===== src/rtl/mutex_pkg.sv =====
// Shared definitions for the hardware-mutex client: register map, field slices, FSM states.
package mutex_pkg;

  localparam logic MUTEX_ADDR_STATE = 1'b0;
  localparam logic MUTEX_ADDR_RESET = 1'b1;

  localparam int OWNER_MSB = 31;
  localparam int OWNER_LSB = 16;
  localparam int VALUE_MSB = 15;
  localparam int VALUE_LSB = 0;

  typedef enum logic [2:0] {
    ST_IDLE,
    ST_WR_LOCK,
    ST_RD_CHECK,
    ST_BACKOFF,
    ST_HELD,
    ST_WR_REL
  } mutex_client_state_t;

endpackage


===== src/rtl/mutex_client_backoff.sv =====
// Loadable down-counter with zero flag; spaces out lock attempts after a failed check.
module mutex_client_backoff #(
  parameter int W = 4
) (
  input  logic         clk,
  input  logic         reset_n,
  input  logic         load_i,
  input  logic [W-1:0] load_val_i,
  input  logic         dec_i,
  output logic [W-1:0] cnt_o,
  output logic         zero_o
);

  logic [W-1:0] cnt_q, cnt_d;

  always_comb begin
    cnt_d = cnt_q;
    if (load_i)                     cnt_d = load_val_i;
    else if (dec_i && cnt_q != '0)  cnt_d = cnt_q - 1'b1;
  end

  always_ff @(posedge clk or negedge reset_n)
    if (!reset_n) cnt_q <= '0;
    else          cnt_q <= cnt_d;

  assign cnt_o  = cnt_q;
  assign zero_o = (cnt_q == '0);

endmodule


===== src/rtl/mutex_client.sv =====
// Avalon-MM initiator that acquires/releases a hardware mutex by write-then-verify.
// Optional retry limit: define MUTEX_CLIENT_RETRY_LIMIT_EN.
module mutex_client
  import mutex_pkg::*;
#(
  parameter logic [15:0] OWNER_ID       = 16'h0001,
  parameter logic [15:0] LOCK_VALUE     = 16'h0001,
  parameter int unsigned BACKOFF_CYCLES = 8,
  parameter int unsigned MAX_RETRIES    = 15
) (
  input  logic        clk,
  input  logic        reset_n,
  input  logic        acq_req,
  input  logic        rel_req,
  output logic        held,
  output logic        busy,
  output logic        acq_done,
  output logic        rel_done,
  output logic        acq_fail,
  output logic        av_address,
  output logic        av_read,
  output logic        av_write,
  output logic [31:0] av_writedata,
  input  logic [31:0] av_readdata,
  input  logic        av_waitrequest
);

  localparam int CNT_W   = (BACKOFF_CYCLES > 0) ? $clog2(BACKOFF_CYCLES + 1) : 1;
  localparam int RW_RAW  = $clog2(MAX_RETRIES + 2);
  localparam int RETRY_W = (RW_RAW > 4) ? RW_RAW : 4;

  localparam logic [31:0] LOCK_WORD = {OWNER_ID, LOCK_VALUE};
  localparam logic [31:0] FREE_WORD = {OWNER_ID, 16'h0000};

  mutex_client_state_t state_q, state_d;
  logic               held_q, held_d;
  logic               acq_done_q, acq_done_d;
  logic               rel_done_q, rel_done_d;
  logic               acq_fail_q, acq_fail_d;
  logic               addr_q, addr_d;
  logic               rd_q, rd_d;
  logic               wr_q, wr_d;
  logic [31:0]        wdata_q, wdata_d;
  logic [RETRY_W-1:0] retry_q, retry_d;
  logic               bo_load, bo_dec, bo_zero;
  logic [CNT_W-1:0]   bo_cnt;
  logic               xfer_done;

  mutex_client_backoff #(.W(CNT_W)) u_backoff (
    .clk        (clk),
    .reset_n    (reset_n),
    .load_i     (bo_load),
    .load_val_i (CNT_W'(BACKOFF_CYCLES)),
    .dec_i      (bo_dec),
    .cnt_o      (bo_cnt),
    .zero_o     (bo_zero)
  );

  assign xfer_done = (rd_q || wr_q) && !av_waitrequest;

  always_comb begin
    state_d    = state_q;
    held_d     = held_q;
    acq_done_d = 1'b0;
    rel_done_d = 1'b0;
    acq_fail_d = 1'b0;
    retry_d    = retry_q;
    bo_load    = 1'b0;
    bo_dec     = 1'b0;
    addr_d     = MUTEX_ADDR_STATE;
    rd_d       = 1'b0;
    wr_d       = 1'b0;
    wdata_d    = wdata_q;
    case (state_q)
      ST_IDLE:     if (acq_req) state_d = ST_WR_LOCK;
      ST_WR_LOCK:  if (xfer_done) state_d = ST_RD_CHECK;
      ST_RD_CHECK: if (xfer_done) begin
        if (av_readdata == LOCK_WORD) begin
          state_d    = ST_HELD;
          held_d     = 1'b1;
          acq_done_d = 1'b1;
`ifdef MUTEX_CLIENT_RETRY_LIMIT_EN
          retry_d    = '0;
`endif
        end else begin
`ifdef MUTEX_CLIENT_RETRY_LIMIT_EN
          if (retry_q == RETRY_W'(MAX_RETRIES)) begin
            state_d    = ST_IDLE;
            acq_fail_d = 1'b1;
            retry_d    = '0;
          end else
`endif
          begin
            state_d = ST_BACKOFF;
            bo_load = 1'b1;
            if (retry_q != '1) retry_d = retry_q + 1'b1;
          end
        end
      end
      // Leaving on count==1 gives exactly BACKOFF_CYCLES idle bus cycles.
      ST_BACKOFF: begin
        bo_dec = 1'b1;
        if (bo_zero || bo_cnt == CNT_W'(1)) state_d = ST_WR_LOCK;
      end
      ST_HELD:     if (rel_req) state_d = ST_WR_REL;
      ST_WR_REL:   if (xfer_done) begin
        state_d    = ST_IDLE;
        held_d     = 1'b0;
        rel_done_d = 1'b1;
        retry_d    = '0;
      end
      default:     state_d = ST_IDLE;
    endcase
    // Strobes follow the next state, so they stay put while the slave stalls.
    case (state_d)
      ST_WR_LOCK:  begin wr_d = 1'b1; wdata_d = LOCK_WORD; end
      ST_RD_CHECK: rd_d = 1'b1;
      ST_WR_REL:   begin wr_d = 1'b1; wdata_d = FREE_WORD; end
      default:     ;
    endcase
  end

  always_ff @(posedge clk or negedge reset_n)
    if (!reset_n) begin
      state_q    <= ST_IDLE;
      held_q     <= 1'b0;
      acq_done_q <= 1'b0;
      rel_done_q <= 1'b0;
      acq_fail_q <= 1'b0;
      retry_q    <= '0;
      addr_q     <= MUTEX_ADDR_STATE;
      rd_q       <= 1'b0;
      wr_q       <= 1'b0;
      wdata_q    <= '0;
    end else begin
      state_q    <= state_d;
      held_q     <= held_d;
      acq_done_q <= acq_done_d;
      rel_done_q <= rel_done_d;
      acq_fail_q <= acq_fail_d;
      retry_q    <= retry_d;
      addr_q     <= addr_d;
      rd_q       <= rd_d;
      wr_q       <= wr_d;
      wdata_q    <= wdata_d;
    end

  assign held         = held_q;
  assign busy         = (state_q != ST_IDLE) && (state_q != ST_HELD);
  assign acq_done     = acq_done_q;
  assign rel_done     = rel_done_q;
  assign acq_fail     = acq_fail_q;
  assign av_address   = addr_q;
  assign av_read      = rd_q;
  assign av_write     = wr_q;
  assign av_writedata = wdata_q;

endmodule

===== config.mk =====
export PLATFORM = asap7
export DESIGN_NAME = mutex_client
export DESIGN_NICKNAME = d
export VERILOG_FILES = /design/src/rtl/mutex_pkg.sv /design/src/rtl/mutex_client_backoff.sv /design/src/rtl/mutex_client.sv
export SDC_FILE = /design/constraint.sdc
export NUM_CORES = 1
export LEC_CHECK = 0
export BUFFER_PORTS_ARGS = -buffer_cell BUFx2_ASAP7_75t_R
export CAP_MARGIN = 30
export CORE_MARGIN = 0.75
export CORE_UTILIZATION = 46
export CORNER = BC
export DETAILED_ROUTE_END_ITERATION = 10
export PLACE_DENSITY = 0.95
export SETUP_SLACK_MARGIN = 15.0
export SLEW_MARGIN = 20
export SYNTH_ARGS = -nofsm -noshare
export SYNTH_HDL_FRONTEND = slang
export SYNTH_SLANG_ARGS = --single-unit

===== constraint.sdc =====
# times in ps, capacitances in fF
create_clock -name clk -period 340 [get_ports clk]
set_input_delay 51 -clock clk [delete_from_list [all_inputs] [get_ports clk]]
set_output_delay 51 -clock clk [all_outputs]
set_load 10 [all_outputs]

==> impl_metrics.json, run 1 <==
{
  "n_antenna_cell": 0,
  "final_common_cell": "BUFx2",
  "route.m4.wl_um": 50,
  "p_leak_nw": 8.102,
  "syn_inst": 120,
  "cp.required_ps": 358,
  "synth.distinct_cells": 24,
  "grt_pass1_vias": 1171,
  "powerDensity_nw_per_um2": 18840,
  "start_kind": "flop",
  "min_path_type": "in -> async",
  "yosys_warnings": 1,
  "worst_pin_slew_ps": 55.15,
  "fin_crit_ps": 202.5,
  "die_area_um2": 49.18,
  "grt_overflow_total": 0,
  "cts_setup_buffers": 0,
  "drv_slew": 0,
  "rows": 20,
  "die_h_um": 7.013,
  "final_cell_mix": "BUFx2, TIELOx1, INVx1",
  "r2r_cells": 5,
  "fp.coreArea_um2": 29.45,
  "post-route-util_pct": 61.44,
  "ctsLongestPathBuffers": 2,
  "synth_compound_area_share_pct": 14.29,
  "synth.avg_cell_area_um2": 0.1165,
  "synth_seq_cells": 14,
  "synth_xor_area_share_pct": 1.147,
  "vias": 1090,
  "numCtsBuffers": 3,
  "fmax_mhz": 4938,
  "finalHoldViolations": 0,
  "initial_core_util_pct": 47.47,
  "clk_latency_ps": 31,
  "cts_tree": "built",
  "drt_iter0_markers": 29,
  "ant_nets": 0,
  "synth-simple-area-share_pct": 22.21,
  "period_share_pct": 59.56,
  "htree_levels": 1,
  "drt_wl_total_um": 269,
  "post_drt_via_cell_ratio": 5.023,
  "synth_comb_area_leader": "buffers and inverters",
  "rsz0062_at_grt": "false",
  "wl_m2_um": 79,
  "crit_type": "reg -> reg",
  "syn_area_um2": 13.98,
  "ir_drop_uv": 7449,
  "path_max_fanout": 8,
  "yosys.area_share.adder_pct": 0,
  "hpwl_um": 244,
  "drc_errors": 0,
  "wl_m3_um": 118,
  "gp_congestion": 0.5140,
  "end_kind": "flop",
  "cts_hold_buf": 0,
  "firstDrtPassIters": 2,
  "drive_gt1_share_pct": 36.16,
  "ioPinCount": 77,
  "status": "complete, no violations",
  "cts.clk_slew.worst_paths_ps": 18,
  "grt_pass1_wl_um": 452,
  "io_buffers": 44,
  "skew_ps": 1.845,
  "setup_viol": 0,
  "relSlewSlack_pct": 82.77,
  "grt_start_max_net_pins": 15,
  "syn2layout_area_growth_pct": 29.41,
  "synth.yosys.seq_area_share_pct": 37.96,
  "finalSetupTns_ps": 0,
  "postCtsResizedCells": 0,
  "worstPathArrival_ps": 221,
  "drv_cap": 0,
  "wl_per_cell_um": 1.240,
  "track_usage_pct": 7.111,
  "fp.dieW_um": 7.013,
  "cts_root_buf": "BUFx2",
  "layout.nets": 215,
  "clock_sinks": 14
}
-- critical path: stages (launching register included) --
cell and delay, ps:
DFFASRHQNx1 62, INVx1 25, AND3x1 34, AND4x1 29
XNOR2x2 23, AND2x2 14
-- registers in the layout, summed over array words and instances, names as in the netlist --
name             cells
av_writedata         2
state_q              3
acq_done             1
held                 1
av_read              1
u_backoff.cnt_o      4
av_write             1
rel_done             1
-- cells in the mapped netlist --
cell	n	area share [%]
NOR2x1	2	1.3
BUFx2	33	17
OR2x2	1	0.63
TIELOx1	1	0.31
NAND2x1	2	1.3
BUFx3	2	1.3
TIEHIx1	1	0.31
INVx1	17	5.3
AND4x1	3	2.2
NAND2x2	1	1.0
OA21x2	6	4.4
OAI21x1	3	2.5
AOI22x1	1	1.0
OR3x1	2	1.3
AO21x1	6	3.8
AOI21x1	2	1.7
OR4x1	6	4.4
DFFASRHQNx1	14	38
AND3x1	6	3.8
AND2x2	4	2.5
XNOR2x2	1	1.1
OR3x2	2	1.5
OR5x1	3	2.5
AO32x2	1	0.94
-- worst paths after layout --
kind	from	endpoint	slack [ps]
max in group asynchronous	reset_n	state_q[1]	308
min reg2reg	held	held	39
min	reset_n	av_writedata[16]	22
min in group clk	held	held	39
max reg2reg	state_q[1]	u_backoff.cnt_o[2]	138
max	state_q[1]	u_backoff.cnt_o[2]	138
-- metrics by stage --
stage	setup slack [ps]	power, mW	hold WS [ps]	instance area [um^2]	std cells
final	137.5	0.3408	21.72	18.09	217
after global routing	130.5	0.3542	20.06	18.09	217
after CTS	138.8	0.3421	22.24	18.09	217
after detailed placement	131.0	0.2979	39.41	17.70	213
after global placement	132.7	0.2955	38.54	17.70	213
after floorplan	147.1	0.2815	34.10	15.91	164
-- logic make-up after synthesis --
| logic type | count (synthesis) |
|---|---|
| other | 2 |
| flip-flops | 14 |
| XOR/XNOR | 1 |
| AND/OR/NAND/NOR | 32 |
| AO/OA/AOI/OAI | 19 |
| buffers and inverters | 52 |
-- area by class of cell --
type	instances	area, um^2
Tap cell	40	1.166
Tie cell	46	2.012
Multi-Input combinational cell	52	5.263
Timing Repair Buffer	44	3.208
Fill cell	175	11.36
Sequential cell	14	5.307
Inverter	17	0.7436
Clock buffer	4	0.3937
-- metal layers --
layer	up-vias	global-route usage, %	share of wire [%]
M1	432	-	-
M2	511	11.88	29
M3	113	13.55	44
M4	34	5.768	19
M5	0	4.302	7.4
M6	0	0	0
M7	-	0	0
-- where the power goes --
part	leakage, nW	internal [mW]	switching [mW]
combinational	6.23	0.0735	0.113
sequential	1.59	0.0823	0.0272
clock	0.283	0.0250	0.0197
No activity file was read; power rests on OpenSTA's default activity.
==> inputs of run 2 (changes only) <==
--- a/config.mk
+++ b/config.mk
@@ -8,10 +8,10 @@
 export BUFFER_PORTS_ARGS = -buffer_cell BUFx2_ASAP7_75t_R
 export CAP_MARGIN = 30
 export CORE_MARGIN = 0.75
-export CORE_UTILIZATION = 46
+export CORE_UTILIZATION = 43
 export CORNER = BC
 export DETAILED_ROUTE_END_ITERATION = 10
-export PLACE_DENSITY = 0.95
+export PLACE_DENSITY = 0.92
 export SETUP_SLACK_MARGIN = 15.0
 export SLEW_MARGIN = 20
 export SYNTH_ARGS = -nofsm -noshare
==> constraint.sdc (replaced) <==
# times in ps, capacitances in fF
create_clock -name clk -period 210 [get_ports clk]
set_input_delay 31.5 -clock clk [delete_from_list [all_inputs] [get_ports clk]]
set_output_delay 31.5 -clock clk [all_outputs]
set_load 10 [all_outputs]
==> run 2 against run 1 <==
Sequential power up 47%. Global-route usage down 0.38 points. Non-clock buffer count up 2. Core utilization down 2.3 points.
==> impl_metrics.json, run 2 (same netlist as run 1, synthesis figures left out) <==
{
  "crit_buf_inv": 0,
  "layout.nets": 217,
  "n_antenna_cell": 0,
  "finalHoldViolations": 0,
  "reg2reg_from": "state_q[2]",
  "worstPathArrival_ps": 193,
  "drv_cap": 0,
  "finalSetupTns_ps": 0,
  "grt_overflow_total": 0,
  "drive_gt1_share_pct": 36.52,
  "skew_ps": 1.981,
  "numCtsBuffers": 3,
  "rows": 20,
  "hpwl_um": 240.2,
  "post_layout_nonfiller_instances": 218,
  "fp.coreArea_um2": 30.62,
  "ir_drop_uv": 12390,
  "crit_type": "reg -> reg",
  "endpoint": "u_backoff.cnt_o[2]",
  "worst_pin_slew_ps": 48.83,
  "largest_register_ffs": 4,
  "final_common_cell": "BUFx2",
  "crit_start": "state_q[2]",
  "period_share_pct": 83.81,
  "ant_nets": 0,
  "vias": 1109,
  "cp.required_ps": 227,
  "crit_family": "simple AND/OR/NAND/NOR gates",
  "whs_ps": 3.069,
  "grt_start_max_net_pins": 15,
  "io_buffers": 44,
  "postCtsResizedCells": 0,
  "clk_latency_ps": 31,
  "cts.clk_slew.worst_paths_ps": 17,
  "path_depth": 4,
  "cp_cell_sequence": "AND3x1, AND4x1, XNOR2x2, AND2x2",
  "clock_sinks": 14,
  "post-route-util_pct": 59.10,
  "htree_levels": 1,
  "cts_setup_buffers": 0,
  "crit_slowest_cell": "DFFASRHQNx1",
  "setup_viol": 0,
  "cts_root_buf": "BUFx2",
  "grt_pass1_vias": 1166,
  "end_kind": "flop",
  "fmax_mhz": 5682,
  "drt_iter0_markers": 27,
  "gp_congestion": 0.4984,
  "p_leak_nw": 8.097,
  "start_kind": "flop",
  "cts_hold_buf": 0,
  "grt_pass1_wl_um": 438,
  "die_area_um2": 51.87,
  "track_usage_pct": 6.728,
  "drv_slew": 0,
  "post_drt_via_cell_ratio": 5.087,
  "slowest_delay_ps": 61,
  "min_path_type": "in -> async",
  "r2r_cells": 4,
  "path_max_fanout": 8,
  "die_h_um": 7.202,
  "syn2layout_area_growth_pct": 29.41,
  "powerDensity_nw_per_um2": 29750,
  "fp.dieW_um": 7.202,
  "initial_core_util_pct": 45.67,
  "final_cell_mix": "BUFx2, TIELOx1, INVx1",
  "status": "complete, no violations",
  "firstDrtPassIters": 4,
  "ctsLongestPathBuffers": 2,
  "drc_errors": 0,
  "r2r_end": "u_backoff.cnt_o[2]",
  "drt_wl_total_um": 263,
  "cts_tree": "built",
  "relSlewSlack_pct": 84.74,
  "dp_cells": 215,
  "wl_per_cell_um": 1.206,
  "ioPinCount": 77,
  "rrSetupSlack_ps": 34,
  "fin_crit_ps": 176.0,
  "rsz0062_at_grt": "false"
}
[run 2: changes by cell type in the layout (fill, tap and decap cells not counted), sizes merged]
cell  previous run  this run
BUF             48        49
[run 2: routing by layer]
| layer | wire length [um] | GRT usage, % |
|---|---|---|
| M5 | 24 | 4.352 |
| M3 | 110 | 12.48 |
| M2 | 78 | 11.25 |
| M4 | 49 | 5.611 |
| M6 | 0 | 0 |
| M7 | 0 | 0 |
[run 2: how the worst min path moves through the flow]
stage            start       end  slack [ps]  depth (start not counted)
2_1_floorplan  reset_n  acq_done          15                          0
3_3_place_gp   reset_n   av_read          36                          1
3_5_place_dp   reset_n  rel_done          36                          1
4_1_cts        reset_n  rel_done           4                          1
5_1_grt        reset_n  av_write           3                          1
6_report       reset_n  rel_done           3                          1
[run 2: metrics by stage]
| stage | cell area (um^2) | total power, mW | setup slack, ps |
|---|---|---|---|
| 2_1_floorplan | 15.91 | 0.4558 | 32.36 |
| 3_3_place_gp | 17.88 | 0.4901 | 21.57 |
| 3_5_place_dp | 17.88 | 0.4929 | 20.16 |
| 4_1_cts | 18.09 | 0.5404 | 34.76 |
| 5_1_grt | 18.09 | 0.5588 | 29.74 |
| 6_report | 18.09 | 0.5383 | 34.00 |
[run 2: report_power, final]
part | switching (mW) | internal, mW | total (mW)
Clock | 0.0293 | 0.0194 | 0.0486
Sequential | 0.0284 | 0.133 | 0.162
Combinational | 0.200 | 0.128 | 0.328
[run 2: layout make-up]
class | count | area, um^2
tie cells | 46 | 2.012
clock buffers | 3 | 0.2187
flip-flops and latches | 14 | 5.307
well taps | 40 | 1.166
repair buffers | 46 | 3.383
inverters | 17 | 0.7436
multi-input cells | 52 | 5.263
fillers | 197 | 12.52
[run 2: worst reg2reg max path: stages (launching register included)]
cell         delay, ps
DFFASRHQNx1         61
AND3x1              37
AND4x1              29
XNOR2x2             23
AND2x2              14
